`config.mk`:
```
export PLATFORM = asap7
export DESIGN_NAME = debounce_en
export DESIGN_NICKNAME = d
export VERILOG_FILES = /design/src/rtl/debounce_en.sv
export SDC_FILE = /design/constraint.sdc
export NUM_CORES = 1
export LEC_CHECK = 0
export ABC_AREA = 0
export BUFFER_PORTS_ARGS = -buffer_cell BUFx2_ASAP7_75t_R
export CELL_PAD_IN_SITES_DETAIL_PLACEMENT = 0
export CELL_PAD_IN_SITES_GLOBAL_PLACEMENT = 1
export CORE_ASPECT_RATIO = 1.2
export CORE_MARGIN = 3
export CORE_UTILIZATION = 30
export CORNER = TC
export DETAILED_ROUTE_END_ITERATION = 8
export PLACE_DENSITY = 0.6
export REMOVE_ABC_BUFFERS = 1
export SLEW_MARGIN = 20
export SYNTH_ARGS = -nofsm -noshare
export SYNTH_HDL_FRONTEND = slang
export SYNTH_SLANG_ARGS = --single-unit
export TNS_END_PERCENT = 20
```
`constraint.sdc`:
```
# times in ps, capacitances in fF
create_clock -name clk -period 275 [get_ports clk]
set_input_delay 27.5 -clock clk [delete_from_list [all_inputs] [get_ports clk]]
set_output_delay 27.5 -clock clk [all_outputs]
set_load 3 [all_outputs]
```
`src/rtl/debounce_en.sv`:
```
// ============================================================================
// Module   : debounce_en
// Purpose  : Synchronises and debounces a raw level. The outputs are the clean
//            level q, a one-cycle enable pulse en, and rise/fall edge strobes.
// Options  : DB_TOGGLE_EN - q toggles on each accepted rising change
//            (push-on/push-off mode).
// Revision : 1.0 - initial release
// ============================================================================
`default_nettype none

module debounce_en #(
  parameter int SYNC_STAGES   = 2,
  parameter int STABLE_CYCLES = 1000,
  parameter int CNT_W         = 10
) (
  input  logic clk,
  input  logic rst,
  input  logic din,
  output logic q,
  output logic en,
  output logic rise,
  output logic fall
);

  localparam logic [1:0] c_low_stable  = 2'd0;
  localparam logic [1:0] c_low_check   = 2'd1;
  localparam logic [1:0] c_high_stable = 2'd2;
  localparam logic [1:0] c_high_check  = 2'd3;

  localparam logic [CNT_W-1:0] c_cnt_last = CNT_W'(STABLE_CYCLES - 1);
  localparam logic [CNT_W-1:0] c_cnt_one  = CNT_W'(1);

  logic [SYNC_STAGES-1:0] r_sync;
  logic                   w_s;
  logic [1:0]             r_state;
  logic [1:0]             w_state_nxt;
  logic [CNT_W-1:0]       r_cnt;
  logic [CNT_W-1:0]       w_cnt_nxt;
  logic                   w_acc_rise;
  logic                   w_acc_fall;
  logic                   w_pulse;
  logic                   w_q_nxt;
  logic                   r_q;
  logic                   r_en;
  logic                   r_rise;
  logic                   r_fall;

  always_ff @(posedge clk or negedge rst) begin
    if (!rst) begin
      r_sync <= '0;
    end else begin
      r_sync <= {r_sync[SYNC_STAGES-2:0], din};
    end
  end

  assign w_s = r_sync[SYNC_STAGES-1];

  // The state tracks the debounced input level, which can differ from q in
  // toggle mode.
  always_comb begin
    w_state_nxt = r_state;
    w_cnt_nxt   = r_cnt;
    w_acc_rise  = 1'b0;
    w_acc_fall  = 1'b0;
    case (r_state)
      c_low_stable: begin
        if (w_s) begin
          w_state_nxt = c_low_check;
          w_cnt_nxt   = c_cnt_one;
        end else begin
          w_cnt_nxt   = '0;
        end
      end
      c_low_check: begin
        if (!w_s) begin
          w_state_nxt = c_low_stable;
          w_cnt_nxt   = '0;
        end else if (r_cnt == c_cnt_last) begin
          w_state_nxt = c_high_stable;
          w_cnt_nxt   = '0;
          w_acc_rise  = 1'b1;
        end else begin
          w_cnt_nxt   = r_cnt + c_cnt_one;
        end
      end
      c_high_stable: begin
        if (!w_s) begin
          w_state_nxt = c_high_check;
          w_cnt_nxt   = c_cnt_one;
        end else begin
          w_cnt_nxt   = '0;
        end
      end
      c_high_check: begin
        if (w_s) begin
          w_state_nxt = c_high_stable;
          w_cnt_nxt   = '0;
        end else if (r_cnt == c_cnt_last) begin
          w_state_nxt = c_low_stable;
          w_cnt_nxt   = '0;
          w_acc_fall  = 1'b1;
        end else begin
          w_cnt_nxt   = r_cnt + c_cnt_one;
        end
      end
      default: begin
        w_state_nxt = c_low_stable;
        w_cnt_nxt   = '0;
      end
    endcase
  end

`ifdef DB_TOGGLE_EN
  assign w_pulse = w_acc_rise;
  assign w_q_nxt = w_acc_rise ? ~r_q : r_q;
`else
  assign w_pulse = w_acc_rise | w_acc_fall;
  assign w_q_nxt = w_acc_rise ? 1'b1 : (w_acc_fall ? 1'b0 : r_q);
`endif

  always_ff @(posedge clk or negedge rst) begin
    if (!rst) begin
      r_state <= c_low_stable;
      r_cnt   <= '0;
      r_q     <= 1'b0;
      r_en    <= 1'b0;
      r_rise  <= 1'b0;
      r_fall  <= 1'b0;
    end else begin
      r_state <= w_state_nxt;
      r_cnt   <= w_cnt_nxt;
      r_q     <= w_q_nxt;
      r_en    <= w_pulse;
      r_rise  <= w_pulse & w_q_nxt;
      r_fall  <= w_pulse & ~w_q_nxt;
    end
  end

  assign q    = r_q;
  assign en   = r_en;
  assign rise = r_rise;
  assign fall = r_fall;

endmodule

`default_nettype wire

```
Word-level counts from Yosys, hierarchy flattened
Index checks and enable logic that the tools add are counted.
{ "totals": {"reg_bits": 18, "inputBits": 3, "out_inout_bits": 4, "word_cells": 42} }
{ "op_classes": {"n_addsub": 1, "n_eq_ne": 8, "mux": 20, "n_bitwise": 4, "reduce_logical": 2} }
{ "op_table": {"columns": ["cell", "count"], "rows": [
  ["10-bit one-hot mux with 4 select lines", 1],
  ["10-bit two-way mux", 3],
  ["2-bit two-way mux", 6],
  ["10-bit by 1-bit adder with 10-bit output (second input constant)", 1],
  ["10-bit equality test (second input constant)", 1],
  ["1-bit two-way mux", 9],
  ["2-bit one-hot mux with 4 select lines", 1],
  ["3-bit inequality test (second input constant)", 2],
  ["2-bit equality test (second input constant)", 2],
  ["2-bit inequality test (second input constant)", 2],
  ["4-bit AND reduction", 1],
  ["1-bit bitwise AND", 2],
  ["2-bit by 1-bit equality test with 1-bit output (second input constant)", 1],
  ["2-bit zero test", 1],
  ["1-bit NOT", 1],
  ["1-bit OR", 1]
]} }

Depth between registers and ports, before layout
Gate-level depths: netlist (run 1).
{ "depth": {"ltp_word": 8, "mapped_depth": 5, "ltp_nobuf": 4} }

Worst setup path after synthesis (run 1)
No wires, ideal clock.
{ "synth_path": {"path_kind": "reg-to-reg", "startpoint": "register r_cnt[5]", "endpoint": "register r_q (netlist: q)", "setup_time_ps": 8.5, "arrival_time_ps": 259.5, "slack_ps": 7.0, "stages_incl_launch_ff": 5, "cell_sequence": "DFFASRHQNx1 OR4x1 OR5x2 OR3x1 OA211x2"} }
{ "synth_via": {"elab_chain_len": 6, "word_cells_on_any_way": 8} }
{ "synth_lines": {"columns": ["element", "line", "source"], "rows": [
  ["from (decl)", "37", "logic [CNT_W-1:0] r_cnt;"],
  ["from (signal assigned)", "131", "r_cnt <= w_cnt_nxt;"],
  ["10-bit equality test *", "78, 98", null],
  ["1-bit two-way mux *", "78, 98", null],
  ["1-bit two-way mux", "95", "if (w_s) begin"],
  ["1-bit two-way mux", "65", "case (r_state)"],
  ["1-bit two-way mux", "118", "assign w_q_nxt = w_acc_rise ? 1'b1 : (w_acc_fall ? 1'b0 : r_q);"],
  ["1-bit two-way mux *", "118", null],
  ["named net w_q_nxt", "42", "logic w_q_nxt;"],
  ["to (signal assigned)", "132", "r_q <= w_q_nxt;"],
  ["to (decl)", "43", "logic r_q;"]
]} }
The timed path passes the listed nets; every way through them passes the cells marked *.
A chain may end at the register's enable or synchronous reset.

Final worst setup path (run 1)
{ "layout_path": {"startpoint": "register r_cnt[6]", "endpoint": "register r_q (netlist: q)"} }
The elaborated chain is that of the path after synthesis.

==> results of run 1 <==
==> synth_stat cells <==
master,number
OR5x2,1
TIEHIx1,1
XOR2x2,2
OR2x4,1
AND2x2,2
OR3x1,4
INVx1,8
OR4x1,3
NOR2x1,2
AO21x1,1
OAI21x1,2
OR2x2,1
OR5x1,1
BUFx2,1
XNOR2x2,1
NAND2x1,8
AND3x1,9
OA21x2,2
DFFASRHQNx1,18
OA211x2,2
==> kinds of logic after synthesis <==
logic type | after synthesis | share of synthesized area, %
buffers and inverters | 9 | 3.68
AO/OA/AOI/OAI | 7 | 6.61
other | 1 | 0.381
XOR/XNOR | 3 | 4.19
flip-flops | 18 | 59.5
AND/OR/NAND/NOR | 32 | 25.7
==> routing by layer <==
metal | vias to the layer above | global-route usage [%] | part of all wire (%)
M4 | 7 | 0.772 | 7.6
M6 | 0 | 0 | 0
M2 | 365 | 3.37 | 44
M1 | 288 | - | -
M7 | - | 0 | 0
M5 | 0 | 0.775 | 4.7
M3 | 20 | 2.77 | 44
==> through the flow <==
| step | hold WS [ps] | total power, uW | cell area [um2] | worst slack [ps] | utilization (%) |
|---|---|---|---|---|---|
| 2_1_floorplan | 6.34 | 55.3 | 12.1 | 7.02 | - |
| 3_3_place_gp | 33.1 | 58.1 | 14.7 | 19.2 | 40.3 |
| 6_report | 1.08 | 90.7 | 15.1 | 14.4 | 41.5 |
| 5_1_grt | 1.73 | 94.5 | 15.1 | 8.11 | 41.5 |
| 3_5_place_dp | 33.1 | 58.1 | 14.7 | 17.3 | 40.3 |
| 4_1_cts | 2.44 | 90.8 | 15.1 | 12.6 | 41.5 |
==> power by group through the flow <==
stage / clock network [uW] / logic (uW) / registers (uW)
floorplan: 0 / 5.45 / 49.9
global placement: 0 / 8.31 / 49.8
detailed placement: 0 / 8.34 / 49.8
CTS: 33.5 / 9.07 / 48.2
global route: 36.4 / 9.83 / 48.3
finish: 33.4 / 9.03 / 48.2
==> worst paths after layout <==
| kind | end | slack, ps | depth (start not counted) |
|---|---|---|---|
| worst max-delay path | q | 14 | 4 |
| worst min-delay path | q | 1 | 2 |
| worst max register to register | q | 14 | 4 |
| worst min register to register | r_sync[1] | 46 | 1 |
| max in group asynchronous | r_cnt[4] | 252 | 2 |
| min in group clk | r_sync[0] | 13 | 3 |
==> cell type report <==
cell class	instances	area, um2	area share, %
Clock buffer	3	0.219	1.45
Multi-Input combinational cell	42	4.18	27.7
Tap cell	48	1.40	9.26
Sequential cell	18	6.82	45.1
Tie cell	18	0.787	5.21
Timing Repair Buffer	17	1.36	8.97
Inverter	8	0.350	2.31
==> flip-flops by register name, indices dropped and copies added (netlist names) <==
signal	flops
r_cnt	10
fall	1
en	1
r_sync	2
q	1
r_state	2
rise	1
==> worst max-delay path: cells and delay by family, from the launching register on <==
| kind | cells | cell delay [ps] |
|---|---|---|
| simple gates | 3 | 155 |
| flops | 1 | 65 |
| compound gates | 1 | 36 |
==> cell usage in the layout, fill, tap and decap left out, drive strengths merged <==
cell type and n:
BUF 20, DFFASRHQN 18, TIEHI 18, AND3 9
NAND2 8, INV 8, OR3 4, OR4 3
NOR2 2, AND2 2, OAI21 2, XOR2 2
OA21 2, OA211 2, OR5 2, OR2 2
XNOR2 1, AO21 1
==> results.py, run 1 <==
metrics = {
    "power": {
        "p_per_area_nw_per_um2": 6000,
        "peakVddDrop_mv": 2.02,
        "swShare_pct": 31.5,
        "internal-power_uw": 62.1,
        "p_comb_share_pct": 10.0,
        "seqPwrFrac_pct": 53.2,
        "clkPwrFrac_pct": 36.9,
        "power.leakage_uw": 0.00979,
        "netSwitchingPower_uw": 28.6,
    },
    "clock_tree": {
        "cts_max_path_buffers": 2,
        "numCtsBuffers": 3,
        "postCtsSetupBuffers": 0,
        "htreeDepth": 1,
        "cts.sinks": 18,
        "cts_hold_buf": 3,
        "clk_latency_ps": 44,
        "cts_tree": "done",
        "cts.repair.resized": 0,
        "root_buffer": "BUFx2",
        "cts.clk_slew.worst_paths_ps": 29,
    },
    "final_layout": {
        "antenna_cells": 0,
        "syn2layout_area_growth_pct": 31.8,
        "drive_above_1_share_pct": 30.2,
        "finalNonFillerCells": 154,
        "nFillCells": 191,
        "fin_nets": 111,
    },
    "global_routing": {
        "grt_pass1_wl_um": 307,
        "grt_max_degree": 19,
        "grt_pass1_vias": 691,
        "grt_overflow": 0,
        "grt_usage_pct": 1.56,
    },
    "die": {
        "die_x_um": 11.6,
        "start_util_pct": 31.5,
        "io_pins": 7,
        "die_h_um": 12.8,
        "die-area_um2": 149,
        "core-area_um2": 36.4,
        "rows": 24,
    },
    "sta": {
        "finClkSkew_ps": 3.65,
        "slew-limit-headroom_pct": 76.7,
        "setup_tns_ps": 0,
        "fin_crit_ps": 261,
        "rsz0062_at_grt": "false",
        "hold_viol": 0,
        "setup_viol": 0,
        "finalMaxSlewViolations": 0,
        "finalCritPeriodShare_pct": 94.7,
        "worst_pin_slew_ps": 74.7,
        "timing.fmax_ghz": 3.84,
    },
    "synth": {
        "synth_cells": 70,
        "yosys_warnings": 1,
        "syn-cell-area_um2": 11.5,
        "synthTopCellsByArea": "DFFASRHQNx1 (59%), AND3x1 (6.9%), NAND2x1 (6.1%), INVx1 (3.0%), OR3x1 (3.0%)",
        "yosysTopAreaCell": "DFFASRHQNx1",
        "ys_seq_area_share_pct": 59.5,
        "yosys.cell_types.count": 20,
        "yosysTopAreaCellShare_pct": 59.5,
        "synth.ff_latch_count": 18,
        "syn_avg_cell_area_um2": 0.164,
    },
    "worst_setup_path": {
        "crit_start": "r_cnt[6]",
        "crit_slowest_cell": "OR5x2",
        "path_max_fanout": 5,
        "cp.arrival_ps": 301,
        "crit_path_end_kind": "flop",
        "timing.rr.start": "r_cnt[6]",
        "critPathKind": "flop to flop",
        "startpoint_type": "flop",
        "cpPeakStageDelay_ps": 67,
        "path_cells": "OR4x1 > OR5x2 > OR3x1 > OA211x2",
        "required_ps": 315,
    },
    "detailed_routing": {
        "wl_m3_um": 76,
        "firstDrtPassIters": 2,
        "wl_m4_um": 13,
        "wl_per_cell_um": 1.12,
        "final_antenna_net_count": 0,
        "drcViolationCount": 0,
        "route.vias.total": 680,
        "drtIter0Drc": 6,
        "wl_m2_um": 75,
        "routed_wl_um": 172,
        "via_per_inst": 4.42,
    },
    "place": {
        "gp_congestion": 0.452,
        "dp_hpwl_um": 138,
        "dp_cells": 148,
        "io_buffers": 6,
    },
    "run_status": {
        "status": "completed",
    },
    "min_path": {
        "min_path_type": "input pin to asynchronous set/reset pin",
    },
    "run": {
        "cap_viol_max_count": 0,
    },
}
Note: power is estimated with default switching activity, not from simulation.
==> inputs of run 2 (changes only) <==
--- a/config.mk
+++ b/config.mk
@@ -13,7 +13,9 @@
 export CORE_MARGIN = 3
 export CORE_UTILIZATION = 30
 export CORNER = TC
+export CTS_BUF_LIST = BUFx8_ASAP7_75t_R
 export DETAILED_ROUTE_END_ITERATION = 8
+export GPL_TIMING_DRIVEN = 0
 export PLACE_DENSITY = 0.6
 export REMOVE_ABC_BUFFERS = 1
 export SLEW_MARGIN = 20
==> run 2 against run 1 <==
Against the previous run:
- non-clock buffer count shrank 2
- final area up 2.1%
- global-route usage about the same
- sequential share of layout area fell by 0.94 points
- critical endpoint unchanged
- largest cell class unchanged
- largest power group is now clock
==> results.py, run 2 (synthesis results as in run 1) <==
metrics = {
    "worst_setup_path": {
        "cp.arrival_ps": 306,
        "crit_path_end_kind": "flop",
        "path_max_fanout": 6,
        "startpoint_type": "flop",
        "required_ps": 315,
        "critPathKind": "flop to flop",
    },
    "detailed_routing": {
        "wl_m2_um": 72,
        "firstDrtPassIters": 2,
        "routed_wl_um": 183,
        "wl_m4_um": 16,
        "via_per_inst": 4.69,
        "drcViolationCount": 0,
        "wl_m3_um": 86,
        "drtIter0Drc": 11,
        "wl_per_cell_um": 1.20,
        "final_antenna_net_count": 0,
        "route.vias.total": 717,
    },
    "clock_tree": {
        "htreeDepth": 1,
        "cts.clk_slew.worst_paths_ps": 15,
        "cts_tree": "done",
        "cts.repair.resized": 0,
        "cts.sinks": 18,
        "root_buffer": "BUFx8",
        "cts_max_path_buffers": 2,
        "numCtsBuffers": 3,
        "clk_latency_ps": 44,
    },
    "final_layout": {
        "largest_register": "r_cnt",
        "fin_nets": 109,
        "finalNonFillerCells": 153,
        "largest_reg_flops": 10,
        "final_cell_mix": "DFFASRHQNx1 (18), TIEHIx1 (18), AND3x1 (9)",
        "largestRegisters": "r_cnt x10, r_state x2, r_sync x2",
        "antenna_cells": 0,
        "syn2layout_area_growth_pct": 34.6,
        "drive_above_1_share_pct": 29.5,
        "final_core_util_pct": 42.4,
    },
    "die": {
        "core-area_um2": 36.4,
        "io_pins": 7,
        "die-area_um2": 149,
        "die_h_um": 12.8,
        "start_util_pct": 31.5,
        "die_x_um": 11.6,
        "rows": 24,
    },
    "global_routing": {
        "grt_max_degree": 19,
        "grt_pass1_wl_um": 302,
        "grt_overflow": 0,
        "grt_pass1_vias": 676,
        "grt_usage_pct": 1.57,
    },
    "sta": {
        "fin_crit_ps": 267,
        "timing.fmax_ghz": 3.75,
        "worst_pin_slew_ps": 77.0,
        "finalMaxSlewViolations": 0,
        "hold_viol": 0,
        "finClkSkew_ps": 1.92,
        "finalCritPeriodShare_pct": 96.9,
        "holdWs_ps": 0.749,
        "rsz0062_at_grt": "false",
        "slew-limit-headroom_pct": 75.9,
        "setup_viol": 0,
    },
    "power": {
        "peakVddDrop_mv": 3.71,
        "power.leakage_uw": 0.0101,
        "power_uw": 133,
        "p_per_area_nw_per_um2": 8620,
    },
    "place": {
        "dp_hpwl_um": 133,
        "io_buffers": 6,
        "dp_cells": 140,
        "gp_congestion": 0.449,
    },
    "run": {
        "cap_viol_max_count": 0,
    },
    "min_path": {
        "min_path_type": "input pin to flop",
    },
    "run_status": {
        "status": "completed",
    },
}
## run 2: report_power, final
part	switching, uW	total, uW	leakage [uW]	internal [uW]
Sequential	1.25	48.8	0.00268	47.6
Combinational	5.54	9.84	0.00645	4.29
Clock	25.3	74.5	0.000955	49.2
## run 2: cell type report
type                       count  area (um2)
inverter                       8       0.350
tie                           18       0.787
sequential                    18        6.82
timing repair buffer          15        1.20
clock buffer                   4       0.700
tap                           48        1.40
fill                         191        21.0
multi-input combinational     42        4.18
## run 2: through the flow
step	setup slack, ps	instance area, um2	setup TNS (ps)
detailed placement	-4.17	14.0	-4.17
finish	8.48	15.4	0
floorplan	7.02	12.1	0
global placement	-3.71	14.0	-3.71
CTS	1.79	15.0	0
global route	1.84	15.4	0
## run 2: what timing repair did
| action | 4_1_cts | 5_1_grt |
|---|---|---|
| setup buffers | 2 | 5 |
| setup endpoints to repair | 1 | 1 |
| hold endpoints to repair | 19 | 0 |
| pin swaps | 1 | 1 |
| hold buffers | 2 | 0 |
## run 2: critical path, stage by stage (launching register included)
cell	delay, ps
DFFASRHQNx1	74
OR4x1	46
OR5x2	67
OR3x1	36
OA211x2	37
## run 2: worst paths after layout
check / from / to / slack [ps] / cells after the start
max: r_cnt[5] / q / 8 / 4
min: din / r_sync[0] / 0.7 / 2
max reg2reg: r_cnt[5] / q / 8 / 4
min reg2reg: r_sync[0] / r_sync[1] / 47 / 1
max in group asynchronous: rst / r_cnt[3] / 249 / 2
min in group asynchronous: rst / rise / 6 / 2
## run 2: per-layer routing
metal	share of wire, %	track usage (%)	vias to the layer above
M2	39	3.41	399
M3	47	2.67	24
M4	8.7	0.932	9
M7	0	0	-
M6	0	0	0
M1	-	-	285
M5	4.4	0.748	0
==> inputs of run 3 (changes only) <==
--- a/config.mk
+++ b/config.mk
@@ -16,6 +16,7 @@
 export CTS_BUF_LIST = BUFx8_ASAP7_75t_R
 export DETAILED_ROUTE_END_ITERATION = 8
 export GPL_TIMING_DRIVEN = 0
+export MAX_ROUTING_LAYER = M5
 export PLACE_DENSITY = 0.6
 export REMOVE_ABC_BUFFERS = 1
 export SLEW_MARGIN = 20
==> run 3 against run 2 <==
Against the previous run:
- worst setup slack better by 0.83 ps
- critical endpoint unchanged
- routed wire length stayed put
- sequential power hardly changed
- clock-buffer cell count stayed put
==> results.py, run 3 (synthesis results as in run 1) <==
metrics = {
    "detailed_routing": {
        "firstDrtPassIters": 2,
        "route.vias.total": 726,
        "routed_wl_um": 183,
        "via_per_inst": 4.75,
        "drtIter0Drc": 3,
        "drcViolationCount": 0,
        "final_antenna_net_count": 0,
        "wl_per_cell_um": 1.20,
    },
    "sta": {
        "rsz0062_at_grt": "false",
        "setup_viol": 0,
        "worst_pin_slew_ps": 77.0,
        "setup_tns_ps": 0,
        "timing.fmax_ghz": 3.76,
        "finClkSkew_ps": 1.82,
        "slew-limit-headroom_pct": 75.9,
        "hold_viol": 0,
        "finalCritPeriodShare_pct": 96.6,
        "fin_crit_ps": 266,
        "finalMaxSlewViolations": 0,
    },
    "clock_tree": {
        "cts_tree": "done",
        "numCtsBuffers": 3,
        "cts.clk_slew.worst_paths_ps": 15,
        "root_buffer": "BUFx8",
        "cts.repair.resized": 0,
        "cts_max_path_buffers": 2,
        "cts.sinks": 18,
        "htreeDepth": 1,
        "clk_latency_ps": 45,
    },
    "min_path": {
        "min_path_type": "input pin to flop",
    },
    "power": {
        "power.leakage_uw": 0.0101,
        "p_per_area_nw_per_um2": 8630,
        "peakVddDrop_mv": 3.70,
    },
    "worst_setup_path": {
        "critPathKind": "flop to flop",
        "startpoint_type": "flop",
        "required_ps": 315,
        "crit_path_end_kind": "flop",
        "cp.arrival_ps": 306,
        "path_max_fanout": 6,
    },
    "place": {
        "dp_hpwl_um": 133,
        "gp_congestion": 0.474,
        "io_buffers": 6,
        "dp_cells": 140,
    },
    "run": {
        "cap_viol_max_count": 0,
    },
    "final_layout": {
        "nFillCells": 191,
        "fin_nets": 109,
        "antenna_cells": 0,
        "largest_reg_flops": 10,
        "finalNonFillerCells": 153,
        "largestRegisters": "r_cnt x10, r_state x2, r_sync x2",
        "syn2layout_area_growth_pct": 34.6,
        "final_cell_mix": "DFFASRHQNx1 (18), TIEHIx1 (18), AND3x1 (9)",
        "final_core_util_pct": 42.4,
        "largest_register": "r_cnt",
        "drive_above_1_share_pct": 29.5,
    },
    "global_routing": {
        "grt_max_degree": 19,
        "grt_usage_pct": 2.04,
        "grt_pass1_vias": 675,
        "grt_pass1_wl_um": 302,
        "grt_overflow": 0,
    },
    "die": {
        "rows": 24,
        "die_x_um": 11.6,
        "die-area_um2": 149,
        "core-area_um2": 36.4,
        "io_pins": 7,
        "start_util_pct": 31.5,
        "die_h_um": 12.8,
    },
    "run_status": {
        "status": "completed",
    },
}
-- run 3: report_power, final --
part | switching [uW] | internal [uW] | leakage, uW
registers | 1.25 | 47.6 | 0.00268
logic | 5.52 | 4.29 | 0.00645
clock network | 25.4 | 49.2 | 0.000955
total | 32.2 | 101 | 0.0101
-- run 3: worst max-delay path, cell delays in order (launching register included) --
cell	delay, ps
DFFASRHQNx1	73
OR3x1	45
OR5x2	70
OR3x1	36
OA211x2	37
-- run 3: layout make-up --
type,count,area [um2],area share (%)
Inverter,8,0.350,2.27
Multi-Input combinational cell,42,4.18,27.1
Tie cell,18,0.787,5.10
Timing Repair Buffer,15,1.20,7.74
Clock buffer,4,0.700,4.53
Tap cell,48,1.40,9.07
Sequential cell,18,6.82,44.2
-- run 3: stage by stage --
step,area (um2),power (uW),worst slack (ps),hold slack [ps]
floorplan,12.1,55.3,7.02,6.34
global placement,14.0,57.7,-3.74,33.1
detailed placement,14.0,57.7,-4.20,33.2
CTS,15.0,133,1.76,0.758
global route,15.4,137,1.87,0.540
finish,15.4,133,9.32,0.673
-- run 3: path summary, 6_finish.rpt --
check	from	to	slack [ps]	depth (start not counted)
max in group asynchronous	rst	r_cnt[3]	249	2
min	din	r_sync[0]	0.7	2
min reg2reg	r_sync[0]	r_sync[1]	47	1
max	r_cnt[0]	q	9	4
min in group asynchronous	rst	rise	6	2
max reg2reg	r_cnt[0]	q	9	4
-- run 3: what timing repair did --
item	CTS	global route
setup buffers	2	5
setup endpoints to repair	1	1
hold buffers	2	0
hold endpoints to repair	19	0
cloned	0	0
pin swaps	1	1
-- run 3: metal layers --
layer  share of wire [%]  global-route usage [%]  wire (um)  vias to the layer above
M3                    46                    2.69         85                       24
M5                   4.4                   0.748          8                        0
M2                    40                    3.37         74                      408
M4                   8.2                   0.932         15                        9
M1                     -                       -          -                      285
M6                     0                       -          0                        0
M7                     0                       -          0                        -
